[src/rtl/dct_unit_seq.sv]
// Sequencing controller for one 2-D DCT coefficient unit: walks a 64-sample block,
// drives the MAC clear/enable and row/col index, then strobes the coef registers.
module dct_unit_seq #(
    parameter int BLK_SIZE = 64,
    parameter int MAC_LAT  = 3,
    parameter int BCNT_W   = 16
) (
    input  logic              clk,
    input  logic              rst_n,
    input  logic              ena,
    input  logic              dstrb,
    input  logic              din_valid,
    output logic              din_ready,
    output logic              acc_clr,
    output logic              acc_en,
    output logic [2:0]        row,
    output logic [2:0]        col,
    output logic              coef_ld,
    output logic              coef_vld,
    output logic              busy,
    output logic              err,
    output logic [BCNT_W-1:0] blk_cnt
);

    typedef enum logic [1:0] {IDLE, ACCUM, DRAIN, LOAD} state_e;

    localparam logic [5:0] LAST_IDX = 6'(BLK_SIZE - 1);
    localparam logic [3:0] DRN_INIT = 4'((MAC_LAT == 0) ? 0 : MAC_LAT - 1);

    state_e              state_q, state_d;
    logic [5:0]          cnt_q, cnt_d;
    logic [3:0]          drn_q, drn_d;
    logic                vld_q, vld_d;
    logic [BCNT_W-1:0]   bcnt_q, bcnt_d;
    logic                err_q, err_d;
    logic                acc;
    logic [5:0]          idx;

    always_comb begin
        state_d   = state_q;
        cnt_d     = cnt_q;
        drn_d     = drn_q;
        vld_d     = vld_q;
        bcnt_d    = bcnt_q;
        err_d     = 1'b0;
        acc_clr   = 1'b0;
        acc_en    = 1'b0;
        coef_ld   = 1'b0;
        idx       = cnt_q;
        din_ready = (state_q == IDLE) || (state_q == ACCUM);
        // rst_n keeps the strobes quiet while reset is held, whatever the inputs do
        acc       = rst_n & ena & din_valid & din_ready;

        case (state_q)
            IDLE: begin
                if (acc) begin
                    if (dstrb) begin
                        acc_clr = 1'b1;
                        acc_en  = 1'b1;
                        cnt_d   = 6'd1;
                        state_d = ACCUM;
                    end else begin
                        err_d = 1'b1;
                    end
                end
            end
            ACCUM: begin
                if (acc) begin
                    acc_en = 1'b1;
                    if (dstrb) begin
                        // early restart: this sample becomes index 0 of a new block
                        err_d   = 1'b1;
                        acc_clr = 1'b1;
                        idx     = 6'd0;
                        cnt_d   = 6'd1;
                    end else if (cnt_q == LAST_IDX) begin
                        cnt_d = 6'd0;
                        if (MAC_LAT != 0) begin
                            drn_d   = DRN_INIT;
                            state_d = DRAIN;
                        end else begin
                            state_d = LOAD;
                        end
                    end else begin
                        cnt_d = cnt_q + 6'd1;
                    end
                end
            end
            DRAIN: begin
                if (ena) begin
                    if (drn_q == 4'd0) state_d = LOAD;
                    else               drn_d   = drn_q - 4'd1;
                end
            end
            LOAD: begin
                if (ena) begin
                    coef_ld = 1'b1;
                    vld_d   = 1'b1;
                    bcnt_d  = bcnt_q + 1'b1;
                    state_d = IDLE;
                end
            end
            default: state_d = IDLE;
        endcase
    end

    always_ff @(posedge clk or negedge rst_n) begin
        if (!rst_n) begin
            state_q <= IDLE;
            cnt_q   <= '0;
            drn_q   <= '0;
            vld_q   <= 1'b0;
            bcnt_q  <= '0;
            err_q   <= 1'b0;
        end else begin
            state_q <= state_d;
            cnt_q   <= cnt_d;
            drn_q   <= drn_d;
            vld_q   <= vld_d;
            bcnt_q  <= bcnt_d;
            err_q   <= err_d;
        end
    end

    assign row      = idx[5:3];
    assign col      = idx[2:0];
    assign busy     = (state_q != IDLE);
    assign err      = err_q;
    assign coef_vld = vld_q;
    assign blk_cnt  = bcnt_q;

endmodule
[config.mk]
export PLATFORM = ihp-sg13g2
export DESIGN_NAME = dct_unit_seq
export DESIGN_NICKNAME = d
export VERILOG_FILES = /design/src/rtl/dct_unit_seq.sv
export SDC_FILE = /design/constraint.sdc
export NUM_CORES = 1
export LEC_CHECK = 0
export ABC_CLOCK_PERIOD_IN_PS = 1280
export BUFFER_PORTS_ARGS = -buffer_cell sg13g2_buf_2
export CAP_MARGIN = 20
export CORE_ASPECT_RATIO = 1.5
export CORE_MARGIN = 22
export CORE_UTILIZATION = 40
export CTS_BUF_LIST = sg13g2_buf_2 sg13g2_buf_4 sg13g2_buf_8
export DETAILED_ROUTE_END_ITERATION = 8
export HOLD_SLACK_MARGIN = 0.03
export PLACE_DENSITY_LB_ADDON = 0.08
export SLEW_MARGIN = 20
export SYNTH_ARGS = -nofsm -noshare
export SYNTH_HDL_FRONTEND = slang
export SYNTH_SLANG_ARGS = --single-unit
[constraint.sdc]
create_clock -name clk -period 1.28 [get_ports clk]
set_clock_uncertainty 0.15 [all_clocks]
set_input_delay 0.128 -clock clk [delete_from_list [all_inputs] [get_ports clk]]
set_output_delay 0.128 -clock clk [all_outputs]
set_load 0.005 [all_outputs]
==> summary.md, run 1 <==
| Metric | Value |
|---|---|
| Pre-CTS worst setup slack | `71.6 ps` |
| Total Routed Length | `between 5000 and 6000 um` |
| Slew Limit Fails | `0` |
| CP Launch Point | `blk_cnt[8]$_DFFE_PN0P_` |
| Critical path launch point type | `flip-flop` |
| Area Growth Syn to Fin | `25.4%` |
| Yosys Warn Count | `1` |
| Xor and xnor area share after synthesis | `0.0894` |
| Metal3 Routed Length | `2140 um` |
| Ports | `34` |
| Global-route wire length before repair | `about 9000 um` |
| Post-Layout Inst Area | `between 3000 and 4000 um^2` |
| RePlAce Congestion | `between 0.5 and 0.6` |
| Post-synthesis mux area share | `0.00657` |
| Yosys reg bits | `30` |
| Required time of the critical path | `~1200 ps` |
| Clock Sinks | `30` |
| Final hold slack | `99.7 ps` |
| FMAX | `807 MHz` |
| Gr ovfl total | `0` |
| Number of routed nets with antenna violations | `0` |
| Slew HR | `0.887` |
| Largest family of logic cells by synthesized area | `simple AND/OR/NAND/NOR gates` |
| CP cell instances | `nand4_1 > buf_2 > nor4_2 > buf_1 > nand2_1 > xnor2_1` |
| DR vias | `roughly 1400` |
| Top post-synthesis cells by area | `dfrbpq_1 (53%), xnor2_1 (5.3%), and2_1 (3.9%)` |
| Total Power | `roughly 1.9 mW` |
| Setup Crit Path Kind | `flip-flop to flip-flop` |
| Worst R2R Setup Slack | `between 40 and 50 ps` |
| Avg Vias per Cell | `between 5 and 6` |
| Clk root buf | `buf_4` |
| Share of the synthesized area in the top cell type | `0.533` |
| Fillers | `a little under 400` |
| Initial DRC Count | `85` |
| Max stage delay on crit path | `around 240 ps` |
| Pins over their fanout limit | `0` |
| Multi-input combinational cell area | `about 1200 um^2` |
| RSZ-0062 raised after global routing | `true` |
| Clock-pin slew on the worst setup and hold paths | `approximately 40 ps` |
| Largest net degree at the start of global routing | `9` |
| Die Y | `between 100 and 150 um` |
| Syn_nets | `between 150 and 200` |
| Complex-gate fraction of the synthesized area | `0.0769` |
| Reg-to-reg startpoint | `blk_cnt[8]$_DFFE_PN0P_` |
| Synth Area per Inst | `between 15 and 20 um^2` |
| Number of antenna violations at the first check in global routing | `0` |
| Clock latency on the worst-skew pair | `roughly 220 ps` |
| TAP cells | `0` |
| Worst Hold Launch | `dstrb` |
| Worst setup EP type | `flip-flop` |
| GRT Overall Usage | `0.0505` |
| Cell Area, Synth | `approximately 2800 um^2` |
| Simple-Gate Fraction of Synth Area | `0.264` |
| Max-cap violation count | `0` |
| Die area | `about 16000 um^2` |
| Critical path peak fanout | `6` |
| Cell variety after synth | `28` |
| CTS tree | `built` |
| Antenna cells | `0` |
| # nets final | `240` |
| Seq/Total Area, Yosys | `0.533` |
| Worst hold path class | `input port to flip-flop` |
| CP bufs+invs | `2` |
| Critical Path Stages | `6` |
| Vias in the first global route | `about 1400` |
| Final Setup Violations | `0` |
| Drt pass-1 iters | `4` |
| VDD IR max | `roughly 4 mV` |
| Post-route setup slack | `~41 ps` |
| Cell taking the most area after synthesis | `dfrbpq_1` |
| Clock Path Buffers | `2` |
| Port Buffer Count | `33` |
| Post-route DRC | `0` |
| LEAKAGE | `between 200 and 250 nW` |
| Metal4 WL | `93 um` |
| Register area | `around 1500 um^2` |
| Minimum clock period | `around 1200 ps` |
| Hold Vio Cnt, Final | `0` |
| H-Tree Level Count | `3` |
| Critical path destination | `blk_cnt[14]$_DFFE_PN0P_` |
| Slew @ Worst Pin | `~280 ps` |
| WL/cell | `23.8 um` |
| DP HPWL | `between 4000 and 5000 um` |
| CTS buffer count | `9` |
| Top Family by Delay on Critical Path | `simple AND/OR/NAND/NOR gates` |
| Arrival time worst endpoint | `1190 ps` |
| Core Region | `6650 um^2` |
| Placed Instance Area | `between 3000 and 4000 um^2` |
| Pwr/cell area | `~560 nW/um^2` |
| Initial core utilization | `0.415` |
| Routed length on Metal2 | `roughly 3400 um` |
| Die W | `between 100 and 150 um` |
| Outcome | `complete, no violations` |
| Site Rows | `26` |
| Syn Inst Count | `159` |
| Worst Reg-to-Reg Cells | `6` |
| Final period util | `0.968` |
| Share of cells above drive strength 1 | `0.238` |
| Worst r2r dst | `blk_cnt[14]$_DFFE_PN0P_` |
| Cell at the slowest stage of the critical path | `dfrbpq_1` |
[per-layer routing]
layer	vias up	track usage	share of wire
Metal1	726	-	-
Metal2	619	0.143	0.60
Metal3	22	0.0685	0.38
Metal4	0	0	0.017
Metal5	-	0	0
[how the worst min path moves through the flow]
stage | slack (ps) | to | cells past startpoint
final | 100 | cnt_q[2]$_DFFE_PN0P_ | 4
after global routing | 120 | blk_cnt[13]$_DFFE_PN0P_ | 2
after CTS | 90 | cnt_q[2]$_DFFE_PN0P_ | 4
after detailed placement | 110 | drn_q[3]$_DFFE_PN0P_ | 2
after global placement | 110 | drn_q[3]$_DFFE_PN0P_ | 2
after floorplan | 80 | blk_cnt[0]$_DFFE_PN0P_ | 0
[metrics by stage]
stage / TNS [ps] / cells / utilization
3_5_place_dp: 0 / 214 / 0.484
3_3_place_gp: 0 / 214 / 0.484
4_1_cts: 0 / 226 / 0.507
2_1_floorplan: 0 / 159 / -
5_1_grt: -193 / 235 / 0.520
6_report: 0 / 235 / 0.520
[cell usage in the layout, fill, tap and decap left out, types with 2 or more instances in the layout]
| master | n |
|---|---|
| nor4_1 | 3 |
| nand2_1 | 13 |
| nand4_1 | 6 |
| dfrbpq_2 | 2 |
| o21ai_1 | 12 |
| inv_1 | 10 |
| dfrbpq_1 | 28 |
| buf_1 | 28 |
| xor2_1 | 7 |
| nor3_1 | 6 |
| a22oi_1 | 3 |
| a21oi_1 | 2 |
| nand2b_1 | 4 |
| and4_1 | 2 |
| nor2b_1 | 2 |
| nand3_1 | 11 |
| or2_1 | 3 |
| xnor2_1 | 10 |
| and2_1 | 12 |
| a21o_1 | 3 |
| buf_4 | 11 |
| buf_2 | 39 |
| nor2_1 | 7 |
| and3_1 | 4 |
[power breakdown]
group	internal [mW]	switching [mW]
logic	0.0646	0.0766
registers	1.28	0.0159
clock network	0.261	0.226
total	1.61	0.318
[Yosys cell counts]
| library cell | n |
|---|---|
| mux2_1 | 1 |
| buf_1 | 1 |
| nor4_2 | 1 |
| and3_1 | 4 |
| o21ai_1 | 12 |
| inv_1 | 8 |
| nor2b_1 | 3 |
| inv_2 | 1 |
| nand2b_1 | 4 |
| nand3b_1 | 1 |
| dfrbpq_1 | 30 |
| nand3_1 | 11 |
| or2_1 | 3 |
| xnor2_1 | 10 |
| a221oi_1 | 1 |
| nand2_1 | 13 |
| a21o_1 | 3 |
| nor3_2 | 1 |
| nand4_1 | 6 |
| buf_2 | 3 |
| a21oi_1 | 2 |
| nor3_1 | 6 |
| xor2_1 | 7 |
| nor4_1 | 3 |
| nor2_1 | 7 |
| and2_1 | 12 |
| and4_1 | 2 |
| a22oi_1 | 3 |
[repair_timing]
action                     in CTS  in global routing
gates resized for setup         3                  4
pin swaps                       2                  6
setup endpoints to repair       7                 16
hold buffers                    0                  0
setup buffers                   1                  9
[flip-flops by register name, indices dropped and copies added, names as in the netlist]
name and cells:
state_q 2, blk_cnt 16, coef_vld 1, drn_q 4, cnt_q 6, err 1
[area by class of cell]
class,instances,area share
Clock inverter,2,0.00315
Inverter,9,0.0147
Multi-Input combinational cell,116,0.349
Timing Repair Buffer,69,0.169
Sequential cell,30,0.426
Clock buffer,9,0.0378
[worst min-delay path: cells and delay by family]
kind	cells	cell delay, ps
and+or+nand+nor	1	100
buffers and inverters	2	120
AOI/OAI and AO/OA	1	90
[kinds of logic after synthesis]
group,count (synthesis)
and+or+nand+nor,77
DFF,30
AOI/OAI and AO/OA,21
xor gates and xnor gates,17
buffers and inverters,13
muxes,1
(Power assumes the default switching activity.)
==> inputs of run 2 (changes only) <==
CORE_MARGIN = unset   (was 22)
==> run 2 against run 1 <==
  * Die area down 14%
  * Largest power group unchanged
  * Non-clock buffer count down 6
  * Global-route usage up 0.56 points
  * Sequential share of layout area up 0.60 points
  * Worst hold slack worse by 35 ps
  * Fmax up 1.3%
  * Utilization down 0.43 points
  * Total power about the same
  * Clock power about the same
  * Design area down 1.5%
==> summary.md, run 2 (synthesis results as in run 1) <==
| Metric | Value |
|---|---|
| WL/cell | `roughly 23 um` |
| Metal4 WL | `roughly 180 um` |
| Site Rows | `26` |
| Required time of the critical path | `1000 ps` |
| Global-route wire length before repair | `roughly 8200 um` |
| VDD IR max | `3.30 mV` |
| DP HPWL | `about 4000 um` |
| Core Region | `6600 um^2` |
| RePlAce Congestion | `0.491` |
| Clock-pin slew on the worst setup and hold paths | `around 40 ps` |
| Total Routed Length | `around 5200 um` |
| DR vias | `between 1000 and 1500` |
| Pwr/cell area | `565 nW/um^2` |
| Die Y | `137 um` |
| Highest metal used | `Metal4` |
| Clock Path Buffers | `2` |
| P_sw | `0.317 mW` |
| Sequential power share | `0.674` |
| H-Tree Level Count | `3` |
| Critical path launch point type | `flip-flop` |
| Number of antenna violations at the first check in global routing | `0` |
| Final non-filler cell total | `229` |
| CTS tree | `built` |
| Slew @ Worst Pin | `268 ps` |
| Drt pass-1 iters | `4` |
| Placed Instance Area | `between 3000 and 4000 um^2` |
| Die area | `around 14000 um^2` |
| Reg-to-reg startpoint | `state_q[1]$_DFFE_PN0P_` |
| Hold Vio Cnt, Final | `0` |
| Initial DRC Count | `107` |
| Outcome | `complete, no violations` |
| Largest net degree at the start of global routing | `9` |
| Final hold slack | `~64 ps` |
| LEAKAGE | `between 200 and 250 nW` |
| Worst Hold Launch | `dstrb` |
| Critical path destination | `col[2]` |
| Final period util | `0.956` |
| Final Setup Violations | `0` |
| Ports | `34` |
| Number of routed nets with antenna violations | `0` |
| Dpl cells | `209` |
| Worst hold path class | `input port to flip-flop` |
| Gr ovfl total | `0` |
| Clock Sinks | `30` |
| Avg Vias per Cell | `~5.8` |
| Area Growth Syn to Fin | `23.5%` |
| Most used cells in the layout excluding fill and tap cells | `buf_2 (37), dfrbpq_1 (29), buf_1 (25)` |
| GRT Overall Usage | `0.0561` |
| Max-cap violation count | `0` |
| Share of cells above drive strength 1 | `0.231` |
| Initial core utilization | `0.418` |
| Int Pwr | `between 1.5 and 2 mW` |
| Routed length on Metal2 | `around 3000 um` |
| CTS buffer count | `9` |
| TAP cells | `0` |
| Critical path peak fanout | `6` |
| Worst r2r dst | `blk_cnt[15]$_DFFE_PN0P_` |
| Clock power share | `0.253` |
| Worst setup EP type | `output pin` |
| Post-route DRC | `0` |
| Clk root buf | `buf_4` |
| Port Buffer Count | `33` |
| Sw Ratio | `0.165` |
| Post-Layout Inst Area | `roughly 3400 um^2` |
| Slew Limit Fails | `0` |
| Worst Reg-to-Reg Cells | `6` |
| Pins over their fanout limit | `0` |
| Die W | `103 um` |
| Worst R2R Setup Slack | `approximately 70 ps` |
| FMAX | `817 MHz` |
| Slew HR | `0.893` |
| Metal3 Routed Length | `between 2000 and 2500 um` |
| Minimum clock period | `1220 ps` |
| RSZ-0062 raised after global routing | `true` |
| Setup Crit Path Kind | `flip-flop to output pin` |
| Comb power frac | `0.073` |
| # nets final | `234` |
| Sum Neg Setup Slack | `0 ps` |
| CP Launch Point | `state_q[1]$_DFFE_PN0P_` |
| Vias in the first global route | `1319` |
| Clock latency on the worst-skew pair | `about 220 ps` |
| Arrival time worst endpoint | `roughly 950 ps` |
| Max reg flops | `16` |
| Antenna cells | `0` |
| Commonest non-fill, non-tap cell in the layout | `buf_2` |
-- run 2: changes by cell type in the layout (fill, tap and decap cells not counted), sizes merged --
cell,before,now
buf,78,72
-- run 2: final cells by class --
class                      instances  area (um^2)
sequential                        30         1470
clock inverter                     2         10.9
fill                             393         3200
inverter                           9         50.8
timing repair buffer              63          532
clock buffer                       9          131
multi-input combinational        116         1210
-- run 2: per-layer routing --
layer	global-route usage	vias up
Metal2	0.162	578
Metal1	-	716
Metal5	0	-
Metal3	0.0765	28
Metal4	0	0
-- run 2: through the flow --
step                      total power [mW]   util  setup WS, ps
final                                 1.93  0.516          56.6
after global routing                  2.00  0.516         -18.6
after CTS                             1.95  0.506          7.42
after detailed placement              1.45  0.481         -32.0
after global placement                1.45  0.481          3.73
after floorplan                       1.38      -           103
-- run 2: worst min-delay path by stage --
stage                             endpoint  slack, ps  depth (start not counted)
floorplan           blk_cnt[0]$_DFFE_PN0P_         80                          0
global placement      drn_q[3]$_DFFE_PN0P_        110                          2
detailed placement    drn_q[3]$_DFFE_PN0P_        110                          2
CTS                   cnt_q[4]$_DFFE_PN0P_         70                          4
global route          cnt_q[2]$_DFFE_PN0P_         60                          4
finish                cnt_q[2]$_DFFE_PN0P_         60                          4
-- run 2: what timing repair did --
item	in CTS	in global routing
resized for setup	4	3
hold buffers	0	0
pin swaps	2	7
setup endpoints to repair	8	14
setup buffers	2	7
-- run 2: worst max-delay path: stages (launching register included) --
cell and delay [ps]:
dfrbpq_2 190, nor2b_2 60, and2_1 100, nand3_1 80, buf_2 120, and2_1 90
buf_2 70
-- run 2: power by group through the flow --
stage          sequential (mW)  combinational (mW)  clock, mW
2_1_floorplan             1.31              0.0632          0
3_3_place_gp              1.31               0.135          0
3_5_place_dp              1.31               0.137          0
4_1_cts                   1.30               0.140      0.509
5_1_grt                   1.30               0.159      0.542
6_report                  1.30               0.140      0.487
==> inputs of run 3 (changes only) <==
ABC_CLOCK_PERIOD_IN_PS = 1000   (was 1280)
clock period = 1 ns   (was 1.28 ns; I/O delays follow)
==> run 3 against run 2 <==
  * The flow now finishes with violations (negative setup slack)
  * Register-to-register slack worse by 230 ps
  * Routed wire length up 25%
  * Cell count up 25%
  * Global-route usage up 0.96 points
  * Sequential power up 28%
  * Combinational power up 53%
  * Utilization up 13 points
  * First-iteration DRC count up 44%
  * Die area unchanged
  * Clock power up 48%
  * Total power up 35%
  * Sequential share of layout area down 7.9 points
  * Critical endpoint is now acc_en
  * Largest cell class unchanged
  * Highest routed layer unchanged
==> summary.md, run 3 (synthesis results as in run 1) <==
| Metric | Value |
|---|---|
| Outcome | `complete, but fails checks` |
| Failing checks | `negative setup slack` |
| Ports | `34` |
| Placed Instance Area | `~3500 um^2` |
| # nets final | `288` |
| GRT Overall Usage | `0.0657` |
| Worst hold path class | `input port to async pin` |
| DR vias | `about 1600` |
| Worst setup EP type | `output pin` |
| Top Family by Delay on Critical Path | `buffers and inverters` |
| Die W | `slightly above 100 um` |
| Most used cells in the layout excluding fill and tap cells | `buf_1 (62), buf_2 (43), dfrbpq_1 (17)` |
| Slew HR | `0.907` |
| FMAX | `about 840 MHz` |
| CTS buffer count | `9` |
| Post-route setup slack | `-190 ps` |
| Comb power frac | `0.082` |
| Fillers | `355` |
| Most frequent CP cell | `buf_1` |
| CP bufs+invs | `4` |
| Die Y | `about 140 um` |
| Minimum clock period | `1190 ps` |
| Clock Path Buffers | `2` |
| Arrival time worst endpoint | `roughly 940 ps` |
| Required time of the critical path | `between 700 and 800 ps` |
| Number of antenna violations at the first check in global routing | `0` |
| Avg Vias per Cell | `5.44` |
| Drt pass-1 iters | `4` |
| Post-layout util | `0.641` |
| Clock Sinks | `30` |
| Core Region | `about 6600 um^2` |
| Initial DRC Count | `between 150 and 200` |
| Sw Ratio | `0.169` |
| Vias in the first global route | `approximately 1500` |
| Clock latency on the worst-skew pair | `about 230 ps` |
| CTS tree | `built` |
| Gr ovfl total | `0` |
| Commonest non-fill, non-tap cell in the layout | `buf_1` |
| Global-route wire length before repair | `around 10000 um` |
| VDD IR max | `4.18 mV` |
| Total Routed Length | `around 6500 um` |
| RePlAce Congestion | `approximately 0.50` |
| Port Buffer Count | `33` |
| Slew Limit Fails | `0` |
| Max-cap violation count | `0` |
| Pins over their fanout limit | `0` |
| Critical path peak fanout | `3` |
| LEAKAGE | `around 180 nW` |
| Final period util | `1.19` |
| Largest net degree at the start of global routing | `9` |
| RSZ-0062 raised after global routing | `true` |
| P_sw | `between 0.4 and 0.5 mW` |
| Share of cells above drive strength 1 | `0.369` |
| Post-Layout Inst Area | `4230 um^2` |
| Clk root buf | `buf_4` |
| Quantity of hold-fixing buffers added after cts | `0` |
| TAP cells | `0` |
| Sequential power share | `0.641` |
| Area Growth Syn to Fin | `53.4%` |
| Post-route DRC | `0` |
| Number of routed nets with antenna violations | `0` |
| Max stage delay on crit path | `200 ps` |
| Clock power share | `0.277` |
| Final Setup Violations | `39` |
| Die area | `around 14000 um^2` |
| Critical path launch point type | `flip-flop` |
| H-Tree Level Count | `3` |
| DP HPWL | `about 4600 um` |
| Cell at the slowest stage of the critical path | `dfrbpq_2` |
| Hold Vio Cnt, Final | `0` |
| Initial core utilization | `0.418` |
| Int Pwr | `about 2.2 mW` |
| CP cell instances | `nor2b_2 > buf_1 > nand3_1 > inv_2 > buf_1 > buf_2` |
| Pwr/cell area | `around 620 nW/um^2` |
| Slew @ Worst Pin | `234 ps` |
| Clock-pin slew on the worst setup and hold paths | `~40 ps` |
| Max reg flops | `16` |
| Multi-input combinational cell area | `~1300 um^2` |
| Site Rows | `26` |
| Setup Crit Path Kind | `flip-flop to output pin` |
| Register area | `1490 um^2` |
| WL/cell | `approximately 23 um` |
| Antenna cells | `0` |
## run 3: metrics by stage
step	power [mW]	instances	TNS [ps]	worst slack [ps]	hold WS (ps)
6_report	2.60	287	-4580	-190	69.3
3_3_place_gp	1.88	251	-2420	-116	109
4_1_cts	2.62	277	-3840	-177	60.3
5_1_grt	2.70	287	-7440	-272	63.0
3_5_place_dp	1.89	251	-3220	-155	120
2_1_floorplan	1.77	159	-518	-105	47.0
## run 3: per-layer routing
layer	global-route usage	wire (um)	up-vias
Metal2	0.201	3980	685
Metal3	0.0808	2320	45
Metal4	0.000364	207	0
Metal5	0	0	-
Metal1	-	-	832
## run 3: path summary, 6_finish.rpt
check	from	to	slack [ps]	depth (start not counted)
worst min register to register	drn_q[3]$_DFFE_PN0P_	drn_q[3]$_DFFE_PN0P_	130	2
min in group clk	ena	blk_cnt[12]$_DFFE_PN0P_	90	5
worst max register to register	state_q[0]$_DFFE_PN0P_	drn_q[1]$_DFFE_PN0P_	-160	8
worst min-delay path	rst_n	cnt_q[3]$_DFFE_PN0P_	70	2
worst max-delay path	state_q[1]$_DFFE_PN0P_	acc_en	-190	6
max in group asynchronous	rst_n	blk_cnt[10]$_DFFE_PN0P_	120	4
## run 3: cell type report
type,count,share of cell area
Multi-Input combinational cell,116,0.307
Clock buffer,13,0.0394
Timing Repair Buffer,117,0.281
Inverter,9,0.0171
Sequential cell,30,0.353
Clock inverter,2,0.00257
## run 3: power by group through the flow
stage / Combinational (mW) / Sequential, mW / Clock, mW
6_report: 0.214 / 1.67 / 0.721
3_5_place_dp: 0.200 / 1.69 / 0
4_1_cts: 0.212 / 1.67 / 0.736
5_1_grt: 0.243 / 1.67 / 0.787
2_1_floorplan: 0.0813 / 1.69 / 0
3_3_place_gp: 0.196 / 1.69 / 0
## run 3: timing repair
action                     4_1_cts  5_1_grt
gates resized for setup         28       25
setup buffers                   13       10
pin swaps                       20       11
setup endpoints to repair       37       38
